==> src/rtl/traffic_phase_scheduler.sv <==
// Demand-actuated two-road phase scheduler with pedestrian walk insertion.
// Drives the lamp bus {G1,Y1,R1,G2,Y2,R2}, the walk lamp and a debug phase code.
module traffic_phase_scheduler #(
    parameter int unsigned TICK_DIV  = 100000000,
    parameter int unsigned GREEN_MIN = 5,
    parameter int unsigned GREEN_MAX = 20,
    parameter int unsigned YELLOW_T  = 3,
    parameter int unsigned ALLRED_T  = 1,
    parameter int unsigned WALK_T    = 8
) (
    input  logic       clk,
    input  logic       rst_n,
    input  logic       veh1_req,
    input  logic       veh2_req,
    input  logic       ped_req,
    output logic       ped_ack,
    output logic       walk,
    output logic [5:0] lights,
    output logic [2:0] phase
);

    typedef enum logic [2:0] {
        G1   = 3'd0,
        Y1   = 3'd1,
        AR1  = 3'd2,
        G2   = 3'd3,
        Y2   = 3'd4,
        AR2  = 3'd5,
        WALK = 3'd6
    } state_t;

    localparam int PW = (TICK_DIV > 1) ? $clog2(TICK_DIV) : 1;
    localparam logic [PW-1:0] PRESC_LAST = PW'(TICK_DIV - 1);
    localparam logic [7:0] GMIN = 8'(GREEN_MIN);
    localparam logic [7:0] GMAX = 8'(GREEN_MAX);
    localparam logic [7:0] YEL  = 8'(YELLOW_T);
    localparam logic [7:0] ART  = 8'(ALLRED_T);
    localparam logic [7:0] WLK  = 8'(WALK_T);

    state_t        state_q, state_d;
    state_t        walk_next_q, walk_next_d;
    logic [PW-1:0] presc_q;
    logic [7:0]    elapsed_q;
    logic [7:0]    en;
    logic          ped_pending_q, ped_pending_d;
    logic          tick, change, enter_walk;
    logic [5:0]    lights_q;
    logic [2:0]    phase_q;
    logic          walk_q, ped_ack_q;

    function automatic logic [5:0] lamp(input state_t s);
        case (s)
            G1:      lamp = 6'b100001;
            Y1:      lamp = 6'b010001;
            G2:      lamp = 6'b001100;
            Y2:      lamp = 6'b001010;
            default: lamp = 6'b001001;
        endcase
    endfunction

    always_comb begin
        tick = (presc_q == PRESC_LAST);
        en = (elapsed_q == 8'hFF) ? 8'hFF : elapsed_q + 8'd1;
        state_d = state_q;
        walk_next_d = walk_next_q;
        case (state_q)
            G1: if (tick && en >= GMIN && (veh2_req || ped_pending_q)
                    && (!veh1_req || en >= GMAX)) state_d = Y1;
            G2: if (tick && en >= GMIN && (veh1_req || ped_pending_q)
                    && (!veh2_req || en >= GMAX)) state_d = Y2;
            Y1: if (tick && en == YEL) state_d = AR1;
            Y2: if (tick && en == YEL) state_d = AR2;
            AR1: if (tick && en == ART) begin
                if (ped_pending_q) begin
                    state_d = WALK;
                    walk_next_d = G2;
                end else begin
                    state_d = G2;
                end
            end
            AR2: if (tick && en == ART) begin
                if (ped_pending_q) begin
                    state_d = WALK;
                    walk_next_d = G1;
                end else begin
                    state_d = G1;
                end
            end
            WALK: if (tick && en == WLK) state_d = walk_next_q;
            default: state_d = AR2;
        endcase
        change = (state_d != state_q);
        enter_walk = (state_d == WALK) && (state_q != WALK);
        // Entering WALK serves the request, so the clear beats a same-cycle press.
        ped_pending_d = enter_walk ? 1'b0
                      : (ped_pending_q | (ped_req && state_q != WALK));
    end

    always_ff @(posedge clk or negedge rst_n) begin
        if (!rst_n) begin
            state_q       <= AR2;
            walk_next_q   <= G1;
            presc_q       <= '0;
            elapsed_q     <= '0;
            ped_pending_q <= 1'b0;
            lights_q      <= 6'b001001;
            phase_q       <= 3'd5;
            walk_q        <= 1'b0;
            ped_ack_q     <= 1'b0;
        end else begin
            state_q       <= state_d;
            walk_next_q   <= walk_next_d;
            ped_pending_q <= ped_pending_d;
            if (change) begin
                presc_q   <= '0;
                elapsed_q <= '0;
            end else begin
                presc_q <= tick ? '0 : presc_q + PW'(1);
                if (tick && elapsed_q != 8'hFF) elapsed_q <= elapsed_q + 8'd1;
            end
            lights_q  <= lamp(state_d);
            phase_q   <= state_d;
            walk_q    <= (state_d == WALK);
            ped_ack_q <= enter_walk;
        end
    end

    assign lights  = lights_q;
    assign phase   = phase_q;
    assign walk    = walk_q;
    assign ped_ack = ped_ack_q;

endmodule

==> config.mk <==
export PLATFORM = ihp-sg13g2
export DESIGN_NAME = traffic_phase_scheduler
export DESIGN_NICKNAME = d
export VERILOG_FILES = /design/src/rtl/traffic_phase_scheduler.sv
export SDC_FILE = /design/constraint.sdc
export NUM_CORES = 1
export LEC_CHECK = 0
export BUFFER_PORTS_ARGS = -buffer_cell sg13g2_buf_2
export CORE_UTILIZATION = 26
export DETAILED_ROUTE_END_ITERATION = 6
export HOLD_SLACK_MARGIN = 0.05
export PLACE_DENSITY = 0.52
export SLEW_MARGIN = 10
export SYNTH_ARGS = -nofsm -noshare
export SYNTH_HDL_FRONTEND = slang
export SYNTH_SLANG_ARGS = --single-unit
==> constraint.sdc <==
create_clock -name clk -period 3.4 [get_ports clk]
set_input_delay 0.68 -clock clk [delete_from_list [all_inputs] [get_ports clk]]
set_output_delay 0.68 -clock clk [all_outputs]
set_load 0.005 [all_outputs]
==> flow_summary.ini, run 1 <==
[synthesis]
ys_top_cells_by_count = nor2_1 (51), dfrbpq_1 (48), xnor2_1 (23), inv_1 (22), nand2_1 (22)
synth-seq-cells = 48
yosysSeqAreaShare_pct = 51.1
synth_compound_area_share_pct = 6.30
synth_xor_area_share_pct = 10.4
postSynthCellCount = 286
yosysMostFrequentCell = nor2_1
yosysTopAreaCellShare_pct = 51.1
yosys.area.top_type = dfrbpq_1
synth_area_leaders = dfrbpq_1 (51%), nor2_1 (8.0%), xnor2_1 (7.2%), nand2_1 (3.5%), nor3_1 (3.3%)
synth_comb_area_leader = simple AND/OR/NAND/NOR gates
synth-simple-area-share_pct = 28.2
avgSynthCellArea_um2 = 16.1
muxShareOfSynthArea_pct = 0
syn_nets = 291
yosysWarnings = 1
ys_types = 27
ys.flop_type = dfrbpq_1
synth_area_mm2 = 0.00460

[timing]
hold_slack_ns = 0.333
grt_setup_unrepaired = false
max_slew_margin_pct = 81.6
maxSlewViolCount = 0
fmax_ghz = 0.448
period_needed_ns = 2.23
skew_ns = 0.0136
tns_ns = 0
setup_viol = 0
hold_viol_final = 0
drv_fanout = 0
fin_crit_sh_pct = 65.6
worstMarginPinSlew_ns = 0.462

[die]
start_util_pct = 27.0
rows = 34
core_area_mm2 = 0.0170
io_pins = 16
die_h_um = 168
die_w_um = 168
die-area_mm2 = 0.0283
n_tap_cell = 0

[clock_network]
post_cts.repair.setup_buffers = 0
cts_buffer_depth = 2
postCtsHoldBufs = 0
cts-root-buf = buf_4
cts.sinks = 48
cts_tree = built
h-tree-depth = 3
tritoncts.num_buffers = 9
clock_latency_ns = 0.24
ctsResizeCount = 0
clk_pin_slew_ns = 0.06

[place]
hpwl_mm = 5.70
place_area_mm2 = 0.00478
gp_congestion = 0.465
placement.io_buffers = 15

[grt]
antenna_found_initial = 0
grt_max_degree = 9
grt_usage_pct = 3.89
grt_pass1_vias = 1978
grt_pass1_wl_mm = 12.5
grt_overflow = 0

[cells_and_area]
n_fill_cell = 1166
regArea_mm2 = 0.00235
diodes = 0
multiInputGateArea_mm2 = 0.00207
drive_above_1_share_pct = 8.23
final_nets = 323
area_delta_synth_final_pct = 6.58
stdcell_area_mm2 = 0.00491

[power_and_ir_drop]
p_leak_nw = 767
vdd_drop_max_v = 0.00217
powerDensity_mw_per_mm2 = 200

[drt]
detail_route.wl_per_cell_um = 23.9
drtIter0Drc = 84
postRouteAntennaNets = 0
vias = 1966
drc_errors = 0
first_pass_iters = 4
vias_per_cell = 6.22
wl_mm = 7.55

[critical_path]
startpoint_type = register
worstSetupPathType = register to register
cp-end-kind = register
required_ns = 3.50
cp_max_fo = 8
cp.arrival_ns = 2.33

[flow_run]
max-cap-violations = 0

[status]
status = finished clean

[worst_hold_path]
hold_class = register to register
through the flow:
stage	power [mW]	worst slack [ns]	util, %	cells
floorplan	0.760	1.63	-	286
global placement	0.771	1.25	28.1	307
detailed placement	0.771	1.16	28.1	307
CTS	0.988	1.13	28.8	316
global route	1.01	0.881	28.8	316
finish	0.980	1.17	28.8	316
final cells by class:
type | count | area share (%)
inverters | 22 | 2.44
multi-input cells | 208 | 42.1
repair buffers | 29 | 4.84
flip-flops and latches | 48 | 47.9
clock buffers | 9 | 2.66
worst paths after layout:
| path | from | to | slack (ns) | cells past startpoint |
|---|---|---|---|---|
| max | presc_q[0] | elapsed_q[4] | 1.17 | 9 |
| min | elapsed_q[7] | elapsed_q[7] | 0.33 | 2 |
| max reg2reg | presc_q[0] | elapsed_q[4] | 1.17 | 9 |
| min reg2reg | elapsed_q[7] | elapsed_q[7] | 0.33 | 2 |
| max in group asynchronous | rst_n | presc_q[2] | 2.03 | 4 |
| min in group asynchronous | rst_n | lights[3] | 0.64 | 1 |
state kept, by name (all words and copies together) (netlist names):
register       count
elapsed_q          8
lights             6
ped_ack            1
ped_pending_q      1
phase              3
presc_q           27
walk               1
walk_next_q        1
per-layer routing:
| metal | GRT usage, % | wire [µm] | up-vias |
|---|---|---|---|
| Metal4 | 0 | 138 | 0 |
| Metal1 | - | - | 1061 |
| Metal3 | 6.30 | 3400 | 23 |
| Metal5 | 0 | 0 | - |
| Metal2 | 9.64 | 4010 | 882 |
placed cells by master (no fill, tap or decap), drive strengths merged, types with 6 or more instances in the layout:
master,synthesis,layout
xor2,10,10
nor4,7,7
a21o,6,6
nor3,17,17
buf,8,38
and2,7,7
o21ai,15,15
xnor2,23,23
nand3,11,11
dfrbpq,48,48
nand2,22,22
nor2,51,51
nand4,10,10
inv,22,22
where the power goes:
| part | internal, mW | switching (mW) |
|---|---|---|
| clock | 0.0974 | 0.122 |
| sequential | 0.749 | 0 |
| combinational | 0.00260 | 0.00855 |
kinds of logic after synthesis:
group | count (synthesis)
AOI/OAI and AO/OA | 29
xor gates and xnor gates | 33
buffers and inverters | 30
DFF | 48
and+or+nand+nor | 146
worst max-delay path, stage by stage, from the launching register on:
cell and delay (ns):
dfrbpq_1 0.25, nand4_1 0.21, or2_1 0.19, or4_1 0.24, buf_1 0.16, o21ai_1 0.19, a21o_1 0.15, nand4_1 0.22
xnor2_1 0.36, nor3_1 0.11
(Power assumes the default switching activity.)
==> inputs of run 2 (changes only) <==
PLACE_DENSITY = 0.53   (was 0.52)
clock period = 2 ns   (was 3.4 ns; I/O delays follow)
==> run 2 against run 1 <==
Combinational power is 67% higher. Hold slack got worse by 0.037 ns. Via count increased by 2.1%. Design area increased by 2.6%. Clock-buffer cell count unchanged. Largest cell class unchanged. Sequential power rose by 70%. Sequential cell count did not move. Non-clock buffer count grew 14.
==> flow_summary.ini, run 2 (synthesis results as in run 1) <==
[clock_network]
cts_tree = built
cts-root-buf = buf_4
h-tree-depth = 3
clock_latency_ns = 0.24
postCtsHoldBufs = 0
tritoncts.num_buffers = 9
cts.sinks = 48
cts_buffer_depth = 2
clk_pin_slew_ns = 0.05

[critical_path]
required_ns = 2.10
cp.arrival_ns = 2.00
worstSetupPathType = register to register
cp_max_fo = 8
cp-end-kind = register
ff2ff_path_depth = 9
startpoint_type = register

[timing]
drv_fanout = 0
fin_crit_sh_pct = 94.9
hold_viol_final = 0
setup_viol = 0
worstMarginPinSlew_ns = 0.470
period_needed_ns = 1.90
maxSlewViolCount = 0
tns_ns = 0
skew_ns = 0.00909
hold_slack_ns = 0.296
fmax_ghz = 0.527
max_slew_margin_pct = 81.3

[drt]
drc_errors = 0
postRouteAntennaNets = 0
wl_mm = 7.72
drtIter0Drc = 117
detail_route.wl_per_cell_um = 23.4
vias = 2007
first_pass_iters = 4
vias_per_cell = 6.08

[cells_and_area]
area_delta_synth_final_pct = 9.34
largest_register_ff_count = 27
largest_register = presc_q
diodes = 0
layout_commonest_cell = nor2_1
mostFrequentLayoutCells = nor2_1 (51), dfrbpq_1 (47), xnor2_1 (23), buf_1 (23)
n_fill_cell = 1154
final_nets = 337
drive_above_1_share_pct = 9.70

[die]
io_pins = 16
die_h_um = 168
die-area_mm2 = 0.0283
n_tap_cell = 0
start_util_pct = 27.0
core_area_mm2 = 0.0170
die_w_um = 168
rows = 34

[place]
hpwl_mm = 5.87
gp_congestion = 0.462
placement.io_buffers = 15

[flow_run]
max-cap-violations = 0

[worst_hold_path]
hold_class = register to register
holdPathStages = 1

[grt]
grt_usage_pct = 3.93
grt_max_degree = 9
grt_pass1_wl_mm = 12.5
grt_pass1_vias = 2088
grt_overflow = 0
antenna_found_initial = 0

[power_and_ir_drop]
powerDensity_mw_per_mm2 = 331
vdd_drop_max_v = 0.00160
p_leak_nw = 763
power_mw = 1.67

[status]
status = finished clean
run 2: changes by cell type in the layout (fill, tap and decap cells not counted), sizes merged:
cell  change
buf      +14
run 2: per-layer routing:
| metal | GRT usage [%] | wire length [µm] |
|---|---|---|
| Metal4 | 0 | 187 |
| Metal5 | 0 | 0 |
| Metal2 | 9.50 | 4170 |
| Metal3 | 6.53 | 3360 |
run 2: through the flow:
step	area [µm²]	setup WS (ns)	utilization (%)	instances
after floorplan	4600	0.232	-	286
after global placement	4840	0.0615	28.4	315
after detailed placement	4840	0.00976	28.4	315
after CTS	4970	0.0158	29.2	324
after global routing	5030	-0.00968	29.6	330
final	5030	0.103	29.6	330
run 2: path summary, 6_finish.rpt:
path	endpoint	startpoint	slack (ns)
min in group asynchronous	elapsed_q[3]	rst_n	0.39
hold reg to reg	presc_q[0]	presc_q[0]	0.30
max in group asynchronous	presc_q[23]	rst_n	1.11
setup / recovery	elapsed_q[7]	presc_q[13]	0.10
hold / removal	presc_q[0]	presc_q[0]	0.30
setup reg to reg	elapsed_q[7]	presc_q[13]	0.10
run 2: critical path: stages, from the launching register on:
cell	delay, ns
dfrbpq_1	0.23
nand3_1	0.12
or4_1	0.21
or4_1	0.30
or3_1	0.16
a22oi_1	0.15
nand4_1	0.20
xnor2_1	0.17
buf_8	0.11
nor3_1	0.11
run 2: final cells by class:
| cell class | count | area (µm²) | area share (%) |
|---|---|---|---|
| Clock buffer | 9 | 131 | 2.59 |
| Inverter | 22 | 120 | 2.38 |
| Multi-Input combinational cell | 208 | 2070 | 41.1 |
| Sequential cell | 48 | 2350 | 46.7 |
| Timing Repair Buffer | 43 | 363 | 7.21 |
run 2: repair_timing:
action	in CTS	in global routing
hold endpoints to repair	0	0
setup endpoints to repair	0	17
setup buffers	0	6
resized for setup	0	2
run 2: where the power goes:
part	switching (mW)	internal [mW]	total [mW]
registers	0	1.27	1.27
clock network	0.208	0.166	0.374
logic	0.0141	0.00465	0.0187
==> inputs of run 3 (changes only) <==
==> constraint.sdc (replaced) <==
create_clock -name clk -period 2 [get_ports clk]
set_input_delay 0.1 -clock clk [delete_from_list [all_inputs] [get_ports clk]]
set_output_delay 0.1 -clock clk [all_outputs]
set_load 0.005 [all_outputs]
==> run 3 against run 2 <==
Critical endpoint is now elapsed_q[1]. Sequential cell count did not move. Critical path type unchanged. Clock skew fell by 0.0013 ns. Sequential power barely moved. Die area did not move.
==> flow_summary.ini, run 3 (synthesis results as in run 1) <==
[grt]
grt_pass1_vias = 2076
antenna_found_initial = 0
grt_pass1_wl_mm = 12.4
grt_max_degree = 9
grt_overflow = 0
grt_usage_pct = 3.91

[cells_and_area]
diodes = 0
mostFrequentLayoutCells = nor2_1 (51), dfrbpq_1 (48), buf_1 (24)
largest_register = presc_q
largest_register_ff_count = 27
n_fill_cell = 1172
final_nets = 335
utilization_pct = 29.5
drive_above_1_share_pct = 8.54
layout_commonest_cell = nor2_1
area_delta_synth_final_pct = 9.06
fin_cells = 328
stdcell_area_mm2 = 0.00502

[status]
status = finished clean

[die]
start_util_pct = 27.0
die-area_mm2 = 0.0283
io_pins = 16
rows = 34
die_h_um = 168
n_tap_cell = 0
die_w_um = 168
core_area_mm2 = 0.0170

[timing]
drv_fanout = 0
fin_crit_sh_pct = 93.1
period_needed_ns = 1.86
setup_viol = 0
hold_viol_final = 0
fmax_ghz = 0.537
hold_slack_ns = 0.0707
tns_ns = 0
worstMarginPinSlew_ns = 0.297
skew_ns = 0.00783
maxSlewViolCount = 0
max_slew_margin_pct = 88.1

[clock_network]
cts_buffer_depth = 2
clk_pin_slew_ns = 0.05
clock_latency_ns = 0.24
cts-root-buf = buf_4
cts.sinks = 48
h-tree-depth = 3
tritoncts.num_buffers = 9
cts_tree = built

[place]
dp_cells = 317
place_area_mm2 = 0.00485
gp_congestion = 0.469
placement.io_buffers = 15
hpwl_mm = 5.84

[worst_hold_path]
hold_start = ped_req
holdPathEnd = ped_pending_q
hold_class = input port to register
holdPathStages = 3

[drt]
metal2_length_mm = 4.17
dr_wl_metal3_mm = 3.32
vias = 2050
vias_per_cell = 6.25
postRouteAntennaNets = 0
first_pass_iters = 4
wl_metal4_um = 172
drc_errors = 0
wl_mm = 7.68
detail_route.wl_per_cell_um = 23.4
drtIter0Drc = 147

[critical_path]
regToRegEndpoint = elapsed_q[1]
worstSetupPathType = register to register
required_ns = 2.11
r2r_slack_ns = 0.14
cp-end-kind = register
reg2reg_from = presc_q[13]
ff2ff_path_depth = 9
startpoint_type = register
cp.arrival_ns = 1.97
cp_max_fo = 8

[flow_run]
max-cap-violations = 0

[power_and_ir_drop]
powerDensity_mw_per_mm2 = 332
vdd_drop_max_v = 0.00413
p_leak_nw = 760
## run 3: worst max path at each step
stage | startpoint | to | cells past startpoint
floorplan | presc_q[1] | elapsed_q[0] | 9
global placement | presc_q[14] | elapsed_q[2] | 8
detailed placement | presc_q[13] | elapsed_q[0] | 8
CTS | presc_q[14] | elapsed_q[0] | 8
global route | presc_q[14] | elapsed_q[6] | 9
finish | presc_q[13] | elapsed_q[1] | 9
## run 3: layer usage
metal | share of wire (%) | vias up | GRT usage, %
Metal1 | - | 1084 | -
Metal2 | 54 | 924 | 9.77
Metal3 | 43 | 40 | 6.25
Metal4 | 2.2 | 2 | 0
Metal5 | 0.18 | - | 0
## run 3: repair_timing
action                                 4_1_cts  5_1_grt
setup buffers                                0        1
setup endpoints to repair                    0        8
endpoints found under the hold margin        0        1
resized for setup                            0        1
hold buffers                                 0        1
## run 3: where the power goes
group / switching (mW) / total (mW) / internal, mW
Combinational: 0.0141 / 0.0196 / 0.00548
Sequential: 0 / 1.27 / 1.27
Clock: 0.211 / 0.377 / 0.166
Total: 0.225 / 1.67 / 1.44
## run 3: critical path, stage by stage, from the launching register on
cell      delay, ns
dfrbpq_1       0.23
nand3_1        0.12
or4_1          0.21
or4_1          0.31
or3_1          0.16
a22oi_1        0.14
nand4_1        0.19
xnor2_1        0.16
buf_8          0.11
nor3_1         0.10
## run 3: area by class of cell
cell class | instances | area [µm²] | share of cell area, %
inverters | 22 | 120 | 2.38
flip-flops and latches | 48 | 2350 | 46.8
repair buffers | 41 | 350 | 6.97
clock buffers | 9 | 131 | 2.60
multi-input cells | 208 | 2070 | 41.2
## run 3: metrics by stage
stage	worst slack, ns	total power [mW]
after floorplan	0.232	1.29
after global placement	0.127	1.31
after detailed placement	0.0956	1.31
after CTS	0.0749	1.68
after global routing	-0.00461	1.72
final	0.137	1.67
